### config.mk
export PLATFORM = asap7
export DESIGN_NAME = lsu_bus_if
export DESIGN_NICKNAME = d
export VERILOG_FILES = /design/src/rtl/lsu_bus_if.sv
export SDC_FILE = /design/constraint.sdc
export NUM_CORES = 1
export LEC_CHECK = 0
export BUFFER_PORTS_ARGS = -buffer_cell BUFx2_ASAP7_75t_R
export CORE_MARGIN = 1
export CORE_UTILIZATION = 52
export CORNER = TC
export CTS_CLUSTER_DIAMETER = 20
export DETAILED_ROUTE_END_ITERATION = 6
export PLACE_DENSITY = 0.85
export SYNTH_ARGS = -nofsm -noshare
export SYNTH_HDL_FRONTEND = slang
export SYNTH_SLANG_ARGS = --single-unit
### constraint.sdc
# times in ps, capacitances in fF
create_clock -name clk -period 350 [get_ports clk]
set_input_delay 70 -clock clk [delete_from_list [all_inputs] [get_ports clk]]
set_output_delay 70 -clock clk [all_outputs]
set_load 0.5 [all_outputs]
### src/rtl/lsu_bus_if.sv
// lsu_bus_if - load/store unit bridging the pipeline M stage to a data bus
// with wait states.
//
// It builds byte enables and lane-shifted store data, and sign- or
// zero-extends load data. Accesses that cross a bus word can be split into
// two beats. Each beat has a bounded wait for the bus. The pipeline is held
// in stall until the access retires with a one-cycle done pulse.
//
// Parameters
//   XLEN     data/address width (32 or 64); NB = XLEN/8 byte lanes
//   SPLIT    1: word-crossing access becomes two beats, 0: misaligned error
//   TIMEOUT  max cycles per beat waiting on mem_ready/mem_rvalid, 0 = off
//
// Ports
//   clk, rst                       clock, synchronous active-high reset
//   req_valid/we/funct3/addr/wdata M-stage access request
//   stall                          hold pipeline (combinational)
//   done, ld_data, err             retire pulse, extended load data, status
//   mem_req/ready/we/addr/be/wdata bus request channel
//   mem_rvalid/rdata               bus read response channel
module lsu_bus_if #(
    parameter int XLEN    = 32,
    parameter int SPLIT   = 1,
    parameter int TIMEOUT = 16
) (
    input  logic              clk,
    input  logic              rst,
    input  logic              req_valid,
    input  logic              req_we,
    input  logic [2:0]        req_funct3,
    input  logic [XLEN-1:0]   req_addr,
    input  logic [XLEN-1:0]   req_wdata,
    output logic              stall,
    output logic              done,
    output logic [XLEN-1:0]   ld_data,
    output logic [1:0]        err,
    output logic              mem_req,
    input  logic              mem_ready,
    output logic              mem_we,
    output logic [XLEN-1:0]   mem_addr,
    output logic [XLEN/8-1:0] mem_be,
    output logic [XLEN-1:0]   mem_wdata,
    input  logic              mem_rvalid,
    input  logic [XLEN-1:0]   mem_rdata
);

    localparam int NB   = XLEN / 8;
    localparam int OFFW = $clog2(NB);
    localparam int TW   = (TIMEOUT > 1) ? $clog2(TIMEOUT + 1) : 1;

    typedef enum logic [1:0] {
        ST_IDLE = 2'd0,
        ST_REQ  = 2'd1,
        ST_RESP = 2'd2,
        ST_DONE = 2'd3
    } state_t;

    state_t              state_r, next_state_s;
    logic                phase_r;
    logic                split_r;
    logic [2:0]          f3_r;
    logic [OFFW-1:0]     off_r;
    logic [NB-1:0]       be_hi_r;
    logic [XLEN-1:0]     wdata_hi_r;
    logic [XLEN-1:0]     rdata0_r;
    logic [TW-1:0]       tmo_cnt_r;
    logic                mem_req_r, mem_we_r, done_r;
    logic [XLEN-1:0]     mem_addr_r, mem_wdata_r, ld_data_r;
    logic [NB-1:0]       mem_be_r;
    logic [1:0]          err_r;

    logic [OFFW-1:0]     off_s;
    logic [3:0]          sz_s;
    logic [4:0]          span_s;
    logic                cross_s;
    logic                illegal_s;
    logic [1:0]          req_err_s;
    logic [2*NB-1:0]     be_wide_s;
    logic [2*XLEN-1:0]   wdata_wide_s;
    logic [XLEN-1:0]     base_s;
    logic                accept_s, beat_adv_s, ld_fin_s, tmo_s, clr_cnt_s, tmo_hit_s;
    logic [2*XLEN-1:0]   raw_wide_s;
    logic [XLEN-1:0]     ld_ext_s;

    // Masks raw load data to the access size, then sign- or zero-extends it.
    function automatic logic [XLEN-1:0] load_extend(input logic [XLEN-1:0] raw,
                                                    input logic [2:0] f3);
        int   nbits;
        logic sbit;
        nbits = 32'sd8 << f3[1:0];
        case (f3[1:0])
            2'd0:    sbit = raw[7];
            2'd1:    sbit = raw[15];
            2'd2:    sbit = raw[31];
            default: sbit = raw[XLEN-1];
        endcase
        sbit = sbit & ~f3[2];
        for (int i = 0; i < XLEN; i++) begin
            load_extend[i] = (i < nbits) ? raw[i] : sbit;
        end
    endfunction

    // Lane math for the incoming request: offset, size, word crossing, enables.
    always_comb begin
        off_s        = req_addr[OFFW-1:0];
        sz_s         = 4'd1 << req_funct3[1:0];
        span_s       = 5'(off_s) + 5'(sz_s);
        cross_s      = (span_s > 5'(NB));
        base_s       = {req_addr[XLEN-1:OFFW], {OFFW{1'b0}}};
        // The low half of each wide vector is beat 0, the high half beat 1.
        wdata_wide_s = {{XLEN{1'b0}}, req_wdata} << {off_s, 3'b000};
        for (int i = 0; i < 2 * NB; i++) begin
            be_wide_s[i] = (5'(i) >= 5'(off_s)) && (5'(i) < span_s);
        end
    end

    // Request legality and the error code recorded at accept.
    always_comb begin
        illegal_s = (req_funct3 == 3'b111) ||
                    (req_funct3[2] && req_we) ||
                    ((XLEN == 32) && (req_funct3 == 3'b011)) ||
                    ((XLEN == 32) && (req_funct3 == 3'b110));
        if (illegal_s) begin
            req_err_s = 2'b11;
        end else if (cross_s && (SPLIT == 0)) begin
            req_err_s = 2'b01;
        end else begin
            req_err_s = 2'b00;
        end
    end

    // Load result assembly: on the second beat, beat 0 data supplies the low lanes.
    always_comb begin
        if (phase_r) begin
            raw_wide_s = {mem_rdata, rdata0_r} >> {off_r, 3'b000};
        end else begin
            raw_wide_s = {{XLEN{1'b0}}, mem_rdata} >> {off_r, 3'b000};
        end
        ld_ext_s = load_extend(raw_wide_s[XLEN-1:0], f3_r);
    end

    // Per-beat wait bound reached this cycle.
    always_comb begin
        tmo_hit_s = (TIMEOUT != 0) && (tmo_cnt_r == TW'(TIMEOUT - 1));
    end

    // Next-state logic and the per-cycle event strobes.
    always_comb begin
        next_state_s = state_r;
        accept_s     = 1'b0;
        beat_adv_s   = 1'b0;
        ld_fin_s     = 1'b0;
        tmo_s        = 1'b0;
        clr_cnt_s    = 1'b0;
        case (state_r)
            ST_IDLE: begin
                if (req_valid) begin
                    accept_s = 1'b1;
                    if (req_err_s != 2'b00) begin
                        next_state_s = ST_DONE;
                    end else begin
                        next_state_s = ST_REQ;
                        clr_cnt_s    = 1'b1;
                    end
                end else begin
                    next_state_s = ST_IDLE;
                end
            end
            ST_REQ: begin
                if (mem_ready) begin
                    if (!mem_we_r) begin
                        next_state_s = ST_RESP;
                        clr_cnt_s    = 1'b1;
                    end else if (split_r && !phase_r) begin
                        next_state_s = ST_REQ;
                        beat_adv_s   = 1'b1;
                        clr_cnt_s    = 1'b1;
                    end else begin
                        next_state_s = ST_DONE;
                    end
                end else if (tmo_hit_s) begin
                    next_state_s = ST_DONE;
                    tmo_s        = 1'b1;
                end else begin
                    next_state_s = ST_REQ;
                end
            end
            ST_RESP: begin
                if (mem_rvalid) begin
                    if (split_r && !phase_r) begin
                        next_state_s = ST_REQ;
                        beat_adv_s   = 1'b1;
                        clr_cnt_s    = 1'b1;
                    end else begin
                        next_state_s = ST_DONE;
                        ld_fin_s     = 1'b1;
                    end
                end else if (tmo_hit_s) begin
                    next_state_s = ST_DONE;
                    tmo_s        = 1'b1;
                end else begin
                    next_state_s = ST_RESP;
                end
            end
            ST_DONE: begin
                next_state_s = ST_IDLE;
            end
            default: begin
                next_state_s = ST_IDLE;
            end
        endcase
    end

    // Combinational pipeline hold.
    always_comb begin
        stall = ((state_r == ST_IDLE) && req_valid) ||
                (state_r == ST_REQ) || (state_r == ST_RESP);
    end

    // State, request capture, beat sequencing, timeout counter and registered outputs.
    always_ff @(posedge clk) begin
        if (rst) begin
            state_r     <= ST_IDLE;
            phase_r     <= 1'b0;
            split_r     <= 1'b0;
            f3_r        <= 3'd0;
            off_r       <= '0;
            be_hi_r     <= '0;
            wdata_hi_r  <= '0;
            rdata0_r    <= '0;
            tmo_cnt_r   <= '0;
            mem_req_r   <= 1'b0;
            mem_we_r    <= 1'b0;
            done_r      <= 1'b0;
            mem_addr_r  <= '0;
            mem_be_r    <= '0;
            mem_wdata_r <= '0;
            ld_data_r   <= '0;
            err_r       <= 2'b00;
        end else begin
            state_r   <= next_state_s;
            mem_req_r <= (next_state_s == ST_REQ);
            done_r    <= (next_state_s == ST_DONE);

            if (clr_cnt_s) begin
                tmo_cnt_r <= '0;
            end else if ((state_r == ST_REQ) || (state_r == ST_RESP)) begin
                tmo_cnt_r <= tmo_cnt_r + TW'(1);
            end else begin
                tmo_cnt_r <= tmo_cnt_r;
            end

            if (accept_s) begin
                f3_r      <= req_funct3;
                off_r     <= off_s;
                split_r   <= cross_s;
                phase_r   <= 1'b0;
                err_r     <= req_err_s;
                ld_data_r <= '0;
                mem_we_r  <= req_we;
                // Erroring requests never reach the bus, so the bus fields keep their old values.
                if (req_err_s == 2'b00) begin
                    mem_addr_r  <= base_s;
                    mem_be_r    <= be_wide_s[NB-1:0];
                    mem_wdata_r <= wdata_wide_s[XLEN-1:0];
                    be_hi_r     <= be_wide_s[2*NB-1:NB];
                    wdata_hi_r  <= wdata_wide_s[2*XLEN-1:XLEN];
                end
            end else if (beat_adv_s) begin
                phase_r     <= 1'b1;
                mem_addr_r  <= mem_addr_r + XLEN'(NB);
                mem_be_r    <= be_hi_r;
                mem_wdata_r <= wdata_hi_r;
            end

            if ((state_r == ST_RESP) && mem_rvalid && !phase_r) begin
                rdata0_r <= mem_rdata;
            end

            if (ld_fin_s) begin
                ld_data_r <= ld_ext_s;
            end

            if (tmo_s) begin
                err_r <= 2'b10;
            end
        end
    end

    assign done      = done_r;
    assign ld_data   = ld_data_r;
    assign err       = err_r;
    assign mem_req   = mem_req_r;
    assign mem_we    = mem_we_r;
    assign mem_addr  = mem_addr_r;
    assign mem_be    = mem_be_r;
    assign mem_wdata = mem_wdata_r;

endmodule

==> results_dict.tcl, run 1 <==
set metrics [dict create \
    power.total_mw 1.70 \
    dp.cells 1555 \
    cp_max_fo 8 \
    routed-via-count 13300 \
    dp_hpwl_mm 2.78 \
    p_int_mw 1.17 \
    final_util_pct 60.8 \
    routedWlPerCell_um 2.43 \
    regArea_um2 51.6 \
    m3_length_mm 1.74 \
    clock-sinks 177 \
    power_frac_seq_pct 40.5 \
    crit_path_end_kind "flip-flop" \
    grt-ovfl-total 0 \
    min_path_type "in2reg" \
    setup_slack_ps 10.8 \
    finalSetupViolations 0 \
    grt_pass1_wl_mm 5.85 \
    initial_core_util_pct 53.0 \
    swShare_pct 31.0 \
    die_area_um2 372 \
    critPathKind "reg2reg" \
    num_io_pins 211 \
    skew_ps 7.70 \
    r2r_end "mem_addr[27]$_SDFFE_PP0P_" \
    stdcell_count 1590 \
    powerDensity_nw_per_um2 9530 \
    reg2reg_slack_ps 11 \
    tightest_slew_ps 188 \
    slew_violations 0 \
    drt-pass1-iter-count 4 \
    drt-initial-drc-count 455 \
    drt-total-wl_mm 3.86 \
    crit-reg2reg-launch "mem_addr[5]$_SDFFE_PP0P_" \
    maxCapViolCount 0 \
    avgViaCountPerCell 8.34 \
    ff2ff_path_depth 6 \
    holdWs_ps 12.5 \
    crit_end "mem_addr[27]$_SDFFE_PP0P_" \
    avgSynthCellArea_um2 0.121 \
    fillers 1438 \
    syn_inst 1286 \
    drc_errors 0 \
    antenna_cells 0 \
    antenna_left 0 \
    ir_worst_vdd_mv 4.12 \
    outcome "complete, no violations" \
    ys.flop_type "DFFHQNx1" \
    cts_max_path_buffers 2 \
    hold_viol_final 0 \
    rsz0062_at_grt "no" \
    yosys.area.top_type "DFFHQNx1" \
    arrival_ps 406 \
    cts_tree "done" \
    io_buffers 208 \
    cts.clk_slew.worst_paths_ps 20 \
    fin_area_um2 178 \
    die_w_um 19.3 \
    grt_max_degree 87 \
    post-route-period-util_pct 96.9 \
    yosysSeqAreaShare_pct 33.3 \
    fmax_mhz 2950 \
    power_leakage_nw 168 \
    p_comb_share_pct 26.1 \
    placed_area_um2 171 \
    m2Wirelength_mm 1.31 \
    yosys.area.top_type_share_pct 33.3 \
    crit_path_start "mem_addr[5]$_SDFFE_PP0P_" \
    cp_data_required_time_ps 417 \
    rows 63 \
    switching_power_mw 0.527 \
    place.gp.congestion 0.579 \
    cts_root_buf "BUFx4" \
    nets 1556 \
    syn_area_um2 155 \
    period_needed_ps 339 \
    synth.distinct_cells 38 \
    htreeDepth 4 \
    setup-tns-final_ps 0 \
    multiInputGateArea_um2 88.5 \
    crit_path_start_kind "flip-flop" \
    pre_cts_slack_ps 14.7 \
    grt_pass1_vias 11400 \
    clkPwrFrac_pct 33.3 \
    maxSlewHeadroom_pct 41.2 \
    clk_latency_ps 89 \
    wl_m4_um 670 \
    synthArstFlopShare_pct 0 \
    grt.total_usage_pct 12.2 \
    core_um2 293 \
    syn_to_final_growth_pct 14.7 \
    yosys_warnings 1 \
    cts_buffers 17 \
    die_h_um 19.3 \
    synth_area_leaders "DFFHQNx1 (33%), OA211x2 (12%), AO21x1 (7.2%)" \
    drive_gt1_share_pct 43.0 \
    ys_ff_latch 177 \
]
state kept, by name (all words and copies together) (netlist names):
name        count
mem_wdata      32
state_r         2
phase_r         1
mem_be          4
f3_r            3
be_hi_r         4
done            1
off_r           2
split_r         1
mem_we          1
rdata0_r       32
ld_data        32
mem_req         1
tmo_cnt_r       5
err             2
wdata_hi_r     24
mem_addr       30
per-layer routing:
| metal | share of wire (%) | vias to the layer above | GRT usage (%) |
|---|---|---|---|
| M2 | 34 | 6887 | 29.6 |
| M5 | 3.8 | 0 | 3.23 |
| M4 | 17 | 155 | 4.75 |
| M7 | 0 | - | 0 |
| M6 | 0 | 0 | 0 |
| M1 | - | 4915 | - |
| M3 | 45 | 1302 | 22.5 |
worst min path at each step:
stage / start / end / slack (ps) / cells after the start
floorplan: mem_be[1]$_SDFFE_PP0P_ / mem_be[1]$_SDFFE_PP0P_ / 56 / 1
global placement: mem_wdata[9]$_SDFFE_PP0P_ / mem_wdata[9]$_SDFFE_PP0P_ / 59 / 1
detailed placement: mem_wdata[11]$_SDFFE_PP0P_ / mem_wdata[11]$_SDFFE_PP0P_ / 59 / 1
CTS: mem_rdata[25] / rdata0_r[25]$_SDFFE_PP0P_ / 10 / 2
global route: mem_rdata[25] / rdata0_r[25]$_SDFFE_PP0P_ / 8 / 2
finish: mem_rdata[27] / rdata0_r[27]$_SDFFE_PP0P_ / 12 / 2
power by group through the flow:
stage / logic (mW) / registers [mW] / clock network (mW)
6_report: 0.444 / 0.687 / 0.566
5_1_grt: 0.462 / 0.688 / 0.584
4_1_cts: 0.439 / 0.688 / 0.568
2_1_floorplan: 0.347 / 0.708 / 0
3_3_place_gp: 0.434 / 0.709 / 0
3_5_place_dp: 0.437 / 0.710 / 0
cell type report:
| class | count | area share, % |
|---|---|---|
| clock inverters | 12 | 1.52 |
| multi-input cells | 850 | 49.7 |
| tie cells | 2 | 0.0491 |
| inverters | 141 | 3.50 |
| flip-flops and latches | 177 | 29.0 |
| clock buffers | 20 | 2.50 |
| well taps | 126 | 2.06 |
| repair buffers | 262 | 11.7 |
what timing repair did:
action / 4_1_cts / 5_1_grt
gates resized for setup: 0 / 1
setup buffers: 0 / 3
endpoints found under the setup margin: 0 / 26
hold endpoints to repair: 0 / 0
hold buffers: 0 / 0
synth_stat cells, types with 17 or more instances:
cell type / instances
OR3x1: 59
BUFx2: 110
OR2x2: 17
OA21x2: 52
DFFHQNx1: 177
INVx1: 140
NOR2x1: 26
OA211x2: 154
AND3x1: 41
NAND2x1: 100
AO21x1: 128
AOI21x1: 34
AO221x1: 38
AO32x1: 32
AND2x2: 90
cells by family (layout without fill, tap and decap cells):
kind of cell | count (synthesis) | after routing | share of synthesized area [%]
AO/OA/AOI/OAI | 487 | 487 | 35.9
AND/OR/NAND/NOR | 358 | 358 | 20.6
other | 1 | 2 | 0.0282
flip-flops | 177 | 177 | 33.3
XOR/XNOR | 5 | 5 | 0.526
buffers and inverters | 258 | 435 | 9.72
cell usage in the layout (no fill, tap or decap), drive strengths merged, types with 26 or more instances in the layout:
cell,netlist,final
OR3,59,59
NAND2,100,100
DFFHQN,177,177
AO32,32,32
BUF,117,282
AO21,128,128
OA21,52,52
NOR2,26,26
AO221,38,38
AND3,41,41
AND2,90,90
OA211,154,154
INV,141,147
AOI21,34,34
worst max-delay path, cell delays in order (launching register included):
cell      delay (ps)
DFFHQNx1          62
OR5x1             54
OR3x1             53
OR4x1             70
OR3x1             40
AO21x1            23
AOI221x1          16
(Power assumes the default switching activity.)
==> run 2: changes to the inputs <==
Settings changed: ABC_AREA from default to 1.
==> run 2 against run 1 <==
Net effect:
- global-route usage decreased by 0.33 points
- area after synthesis is 3.8% higher
- critical path depth down 1
- critical endpoint is now stall
- largest cell class unchanged
- largest power group unchanged
==> results_dict.tcl, run 2 <==
set metrics [dict create \
    setup_slack_ps 16.2 \
    ys.flop_type "DFFHQNx1" \
    grt_max_degree 77 \
    hold_buffers 0 \
    synth.most_common_cell "INVx1" \
    syn_inst 1400 \
    io_buffers 208 \
    tightest_slew_ps 255 \
    cts_buffers 17 \
    rows 64 \
    clock-sinks 177 \
    grt_pass1_wl_mm 5.96 \
    syn_to_final_growth_pct 15.4 \
    yosys_warnings 1 \
    die_h_um 19.6 \
    cp_max_fo 40 \
    drt-pass1-iter-count 4 \
    grt_pass1_vias 11900 \
    final_util_pct 61.3 \
    yosys.area.top_type "DFFHQNx1" \
    layout_common_cells "BUFx2 (207), INVx1 (196), DFFHQNx1 (176), AO21x1 (169), NAND2x1 (137)" \
    synth_common_cells "INVx1 (199), DFFHQNx1 (177), AO21x1 (169), NAND2x1 (138), OA21x2 (133)" \
    outcome "complete, no violations" \
    slew_violations 0 \
    final_common_cell "BUFx2" \
    rsz0062_at_grt "no" \
    cts.clk_slew.worst_paths_ps 19 \
    dp_hpwl_mm 2.84 \
    drt-initial-drc-count 331 \
    antenna_left 0 \
    fmax_mhz 3000 \
    crit_path_start_kind "flip-flop" \
    crit_path_end_kind "primary output" \
    drc_errors 0 \
    hold_viol_final 0 \
    power_leakage_nw 171 \
    avgViaCountPerCell 7.50 \
    pre_cts_slack_ps 32.5 \
    htreeDepth 4 \
    cts_max_path_buffers 2 \
    min_path_type "in2reg" \
    drive_gt1_share_pct 34.2 \
    drt-total-wl_mm 3.81 \
    num_io_pins 211 \
    yosys.area.top_type_share_pct 32.0 \
    skew_ps 7.92 \
    maxCapViolCount 0 \
    die_w_um 19.6 \
    cp_data_required_time_ps 280 \
    cts_tree "done" \
    critPathKind "reg2out" \
    period_needed_ps 334 \
    yosysSeqAreaShare_pct 32.0 \
    post-route-period-util_pct 95.4 \
    synthArstFlopShare_pct 0 \
    grt.total_usage_pct 11.9 \
    grt-ovfl-total 0 \
    clk_latency_ps 89 \
    core_um2 303 \
    setup-tns-final_ps 0 \
    nets 1681 \
    synth_area_leaders "DFFHQNx1 (32%), AO21x1 (9.2%), OA21x2 (8.4%)" \
    initial_core_util_pct 53.1 \
    ir_worst_vdd_mv 3.82 \
    arrival_ps 264 \
    syn_area_um2 161 \
    ys_ff_latch 177 \
    antenna_cells 0 \
    finalSetupViolations 0 \
    synth.distinct_cells 35 \
    place.gp.congestion 0.567 \
    power.total_mw 1.77 \
    routedWlPerCell_um 2.22 \
    routed-via-count 12900 \
    maxSlewHeadroom_pct 20.3 \
    powerDensity_nw_per_um2 9520 \
    cts_root_buf "BUFx4" \
    die_area_um2 384 \
    avgSynthCellArea_um2 0.115 \
]
-- run 2: critical path, stage by stage, from the launching register on --
cell	delay, ps
DFFHQNx1	64
AND3x1	35
INVx2	15
BUFx12f	25
NAND2x2	15
BUFx2	20
-- run 2: timing repair --
action,4_1_cts,5_1_grt
pin swaps,0,2
gates resized for setup,1,3
setup endpoints to repair,1,1
setup buffers,1,1
hold endpoints to repair,0,0
-- run 2: layer usage --
layer | GRT usage (%) | vias to the layer above | wire [um]
M6 | 0 | 0 | 0
M5 | 2.89 | 0 | 134
M2 | 26.2 | 6809 | 1280
M1 | - | 5029 | -
M7 | 0 | - | 0
M3 | 25.2 | 915 | 1930
M4 | 3.32 | 133 | 454
-- run 2: final timing paths --
check | start | to | slack (ps) | cells after the start
min reg2reg | rdata0_r[5]$_SDFFE_PP0P_ | rdata0_r[5]$_SDFFE_PP0P_ | 59 | 1
max | state_r[0]$_SDFF_PP0_ | stall | 16 | 5
min | req_addr[14] | mem_addr[14]$_SDFFE_PP0P_ | 5 | 3
max reg2reg | off_r[0]$_SDFFE_PP0P_ | ld_data[13]$_SDFFE_PP0P_ | 22 | 10
-- run 2: area by class of cell --
cell class                      count  area [um^2]
Fill cell                        1529          117
Multi-Input combinational cell    911         92.2
Sequential cell                   177         51.6
Timing Repair Buffer              262         21.7
Inverter                          205         9.11
Clock buffer                       20         4.45
Tap cell                          128         3.73
Clock inverter                     12         2.95
Tie cell                            2       0.0875
-- run 2: stage by stage --
stage / area [um^2] / instances / hold slack, ps
after detailed placement: 178 / 1683 / 58.2
after global placement: 178 / 1683 / 58.2
after global routing: 186 / 1717 / 0.0321
after CTS: 186 / 1716 / 3.25
after floorplan: 161 / 1401 / 55.7
final: 186 / 1717 / 5.35
-- run 2: kinds of logic (layout without fill, tap and decap cells) --
group                     Yosys count  count (layout)  synth area share (%)
AOI/OAI and AO/OA                 542             542                  36.3
xor gates and xnor gates            4               4                 0.398
buffers and inverters             311             499                  10.7
DFF                               177             177                  32.0
other                               1               2                0.0272
and+or+nand+nor                   365             365                  20.5
-- run 2: power breakdown --
group	switching, mW	internal (mW)
registers	0.0296	0.675
clock network	0.272	0.295
logic	0.272	0.226
==> run 3: changes to the inputs <==
Settings changed: CORE_MARGIN 1 to 1.5.
==> run 3 against run 2 <==
Net effect:
- sequential share of layout area is 0.15 points higher
- worst hold slack better by 0.79 ps
- utilization is 0.33 points lower
- first-iteration DRC count is 0.60% higher
- non-clock buffer count is 3 lower
- flip-flop and latch count stayed put
- sequential power hardly changed
- routed wire length is 2.5% higher
- die area is 10% higher
- worst setup slack better by 3.1 ps
- combinational power hardly changed
- count of clock-buffer cells in the layout is 4 higher
- critical path type unchanged
- critical endpoint unchanged
==> results_dict.tcl, run 3 (synthesized netlist as in run 2, its figures left out) <==
set metrics [dict create \
    crit_path_start_kind "flip-flop" \
    drt-initial-drc-count 333 \
    nets 1678 \
    rows 64 \
    hold_path_end "mem_addr[29]$_SDFFE_PP0P_" \
    antenna_cells 0 \
    fmax_mhz 3020 \
    crit_path_end_kind "primary output" \
    syn_to_final_growth_pct 14.8 \
    htreeDepth 4 \
    dp_hpwl_mm 2.93 \
    layout_common_cells "BUFx2 (210), INVx1 (197), DFFHQNx1 (176), AO21x1 (169), NAND2x1 (138)" \
    die_h_um 20.6 \
    clock-sinks 177 \
    min_path_type "in2reg" \
    drt-pass1-iter-count 4 \
    tightest_slew_ps 205 \
    r2r_end "ld_data[17]$_SDFFE_PP0P_" \
    drt-total-wl_mm 3.90 \
    cts_tree "done" \
    grt_pass1_vias 11900 \
    grt.total_usage_pct 10.9 \
    grt_max_degree 78 \
    die_area_um2 424 \
    power_leakage_nw 171 \
    cts.clk_slew.worst_paths_ps 19 \
    finalSetupViolations 0 \
    powerDensity_nw_per_um2 9760 \
    ff2ff_path_depth 10 \
    num_io_pins 211 \
    cts_buffers 17 \
    slew_violations 0 \
    holdWs_ps 6.14 \
    ir_worst_vdd_mv 3.58 \
    reg2reg_slack_ps 20 \
    routedWlPerCell_um 2.28 \
    drive_gt1_share_pct 34.0 \
    drc_errors 0 \
    setup-tns-final_ps 0 \
    maxSlewHeadroom_pct 35.8 \
    cts_max_path_buffers 2 \
    place.gp.congestion 0.562 \
    skew_ps 6.85 \
    hold_depth 3 \
    cp_max_fo 3 \
    grt_pass1_wl_mm 6.06 \
    final_common_cell "BUFx2" \
    post-route-period-util_pct 94.5 \
    hold_viol_final 0 \
    maxCapViolCount 0 \
    crit-reg2reg-launch "phase_r$_SDFFE_PP0P_" \
    cp_data_required_time_ps 280 \
    routed-via-count 12900 \
    outcome "complete, no violations" \
    cts_root_buf "BUFx4" \
    initial_core_util_pct 53.1 \
    critPathKind "reg2out" \
    io_buffers 208 \
    rsz0062_at_grt "no" \
    arrival_ps 261 \
    antenna_left 0 \
    core_um2 303 \
    avgViaCountPerCell 7.51 \
    die_w_um 20.6 \
    clk_latency_ps 88 \
    hp-start "req_addr[29]" \
    grt-ovfl-total 0 \
    period_needed_ps 331 \
]
run 3: cell types whose count changed in the layout (fill, tap and decap cells not counted), sizes merged:
cell	previous run	this run
CKINVDC	7	1
INV	210	212
BUF	282	283
run 3: area by class of cell:
cell class / count / area, um^2
Fill cell: 1536 / 118
Multi-Input combinational cell: 911 / 92.3
Sequential cell: 177 / 51.6
Timing Repair Buffer: 259 / 21.4
Inverter: 205 / 9.10
Clock buffer: 24 / 5.60
Tap cell: 128 / 3.73
Clock inverter: 8 / 1.05
Tie cell: 2 / 0.0875
run 3: worst max path at each step:
stage	startpoint	end	slack [ps]
6_report	state_r[0]$_SDFF_PP0_	stall	19
3_5_place_dp	req_funct3[1]	tmo_cnt_r[0]$_SDFFE_PP0P_	25
3_3_place_gp	req_funct3[1]	tmo_cnt_r[1]$_SDFFE_PP0P_	30
4_1_cts	state_r[0]$_SDFF_PP0_	stall	6
2_1_floorplan	state_r[1]$_SDFF_PP0_	mem_addr[4]$_SDFFE_PP0P_	50
5_1_grt	state_r[0]$_SDFF_PP0_	stall	3
run 3: what timing repair did:
item / in CTS / in global routing
setup endpoints to repair: 1 / 1
setup buffers: 1 / 0
hold buffers: 0 / 2
resized for setup: 3 / 2
hold endpoints to repair: 0 / 2
run 3: stage by stage:
stage / std cells / utilization, % / total power, mW / setup WS, ps / cell area, um^2
2_1_floorplan: 1401 / - / 1.11 / 50.2 / 161
3_3_place_gp: 1679 / 58.6 / 1.21 / 29.7 / 178
3_5_place_dp: 1679 / 58.6 / 1.22 / 25.1 / 178
4_1_cts: 1712 / 60.9 / 1.80 / 6.09 / 185
5_1_grt: 1714 / 61.0 / 1.85 / 2.71 / 185
6_report: 1714 / 61.0 / 1.80 / 19.3 / 185
run 3: power by group:
group          leakage, nW  switching [mW]  internal (mW)  total [mW]
combinational          122           0.270          0.225       0.495
sequential            39.3          0.0291          0.676       0.705
clock                 9.64           0.250          0.354       0.604
run 3: critical path, stage by stage, from the launching register on:
cell,delay (ps)
DFFHQNx1,61
INVx1,26
NAND2x1,18
INVx1,14
NOR2x1,19
NAND2x1,16
BUFx2,20
run 3: per-layer routing:
metal,up-vias,wire length (um),GRT usage [%],share of wire (%)
M2,6861,1330,23.3,34
M7,-,0,0,0
M3,842,1980,22.9,51
M5,0,151,3.16,3.9
M1,5022,-,-,-
M6,0,0,0,0
M4,146,435,3.31,11
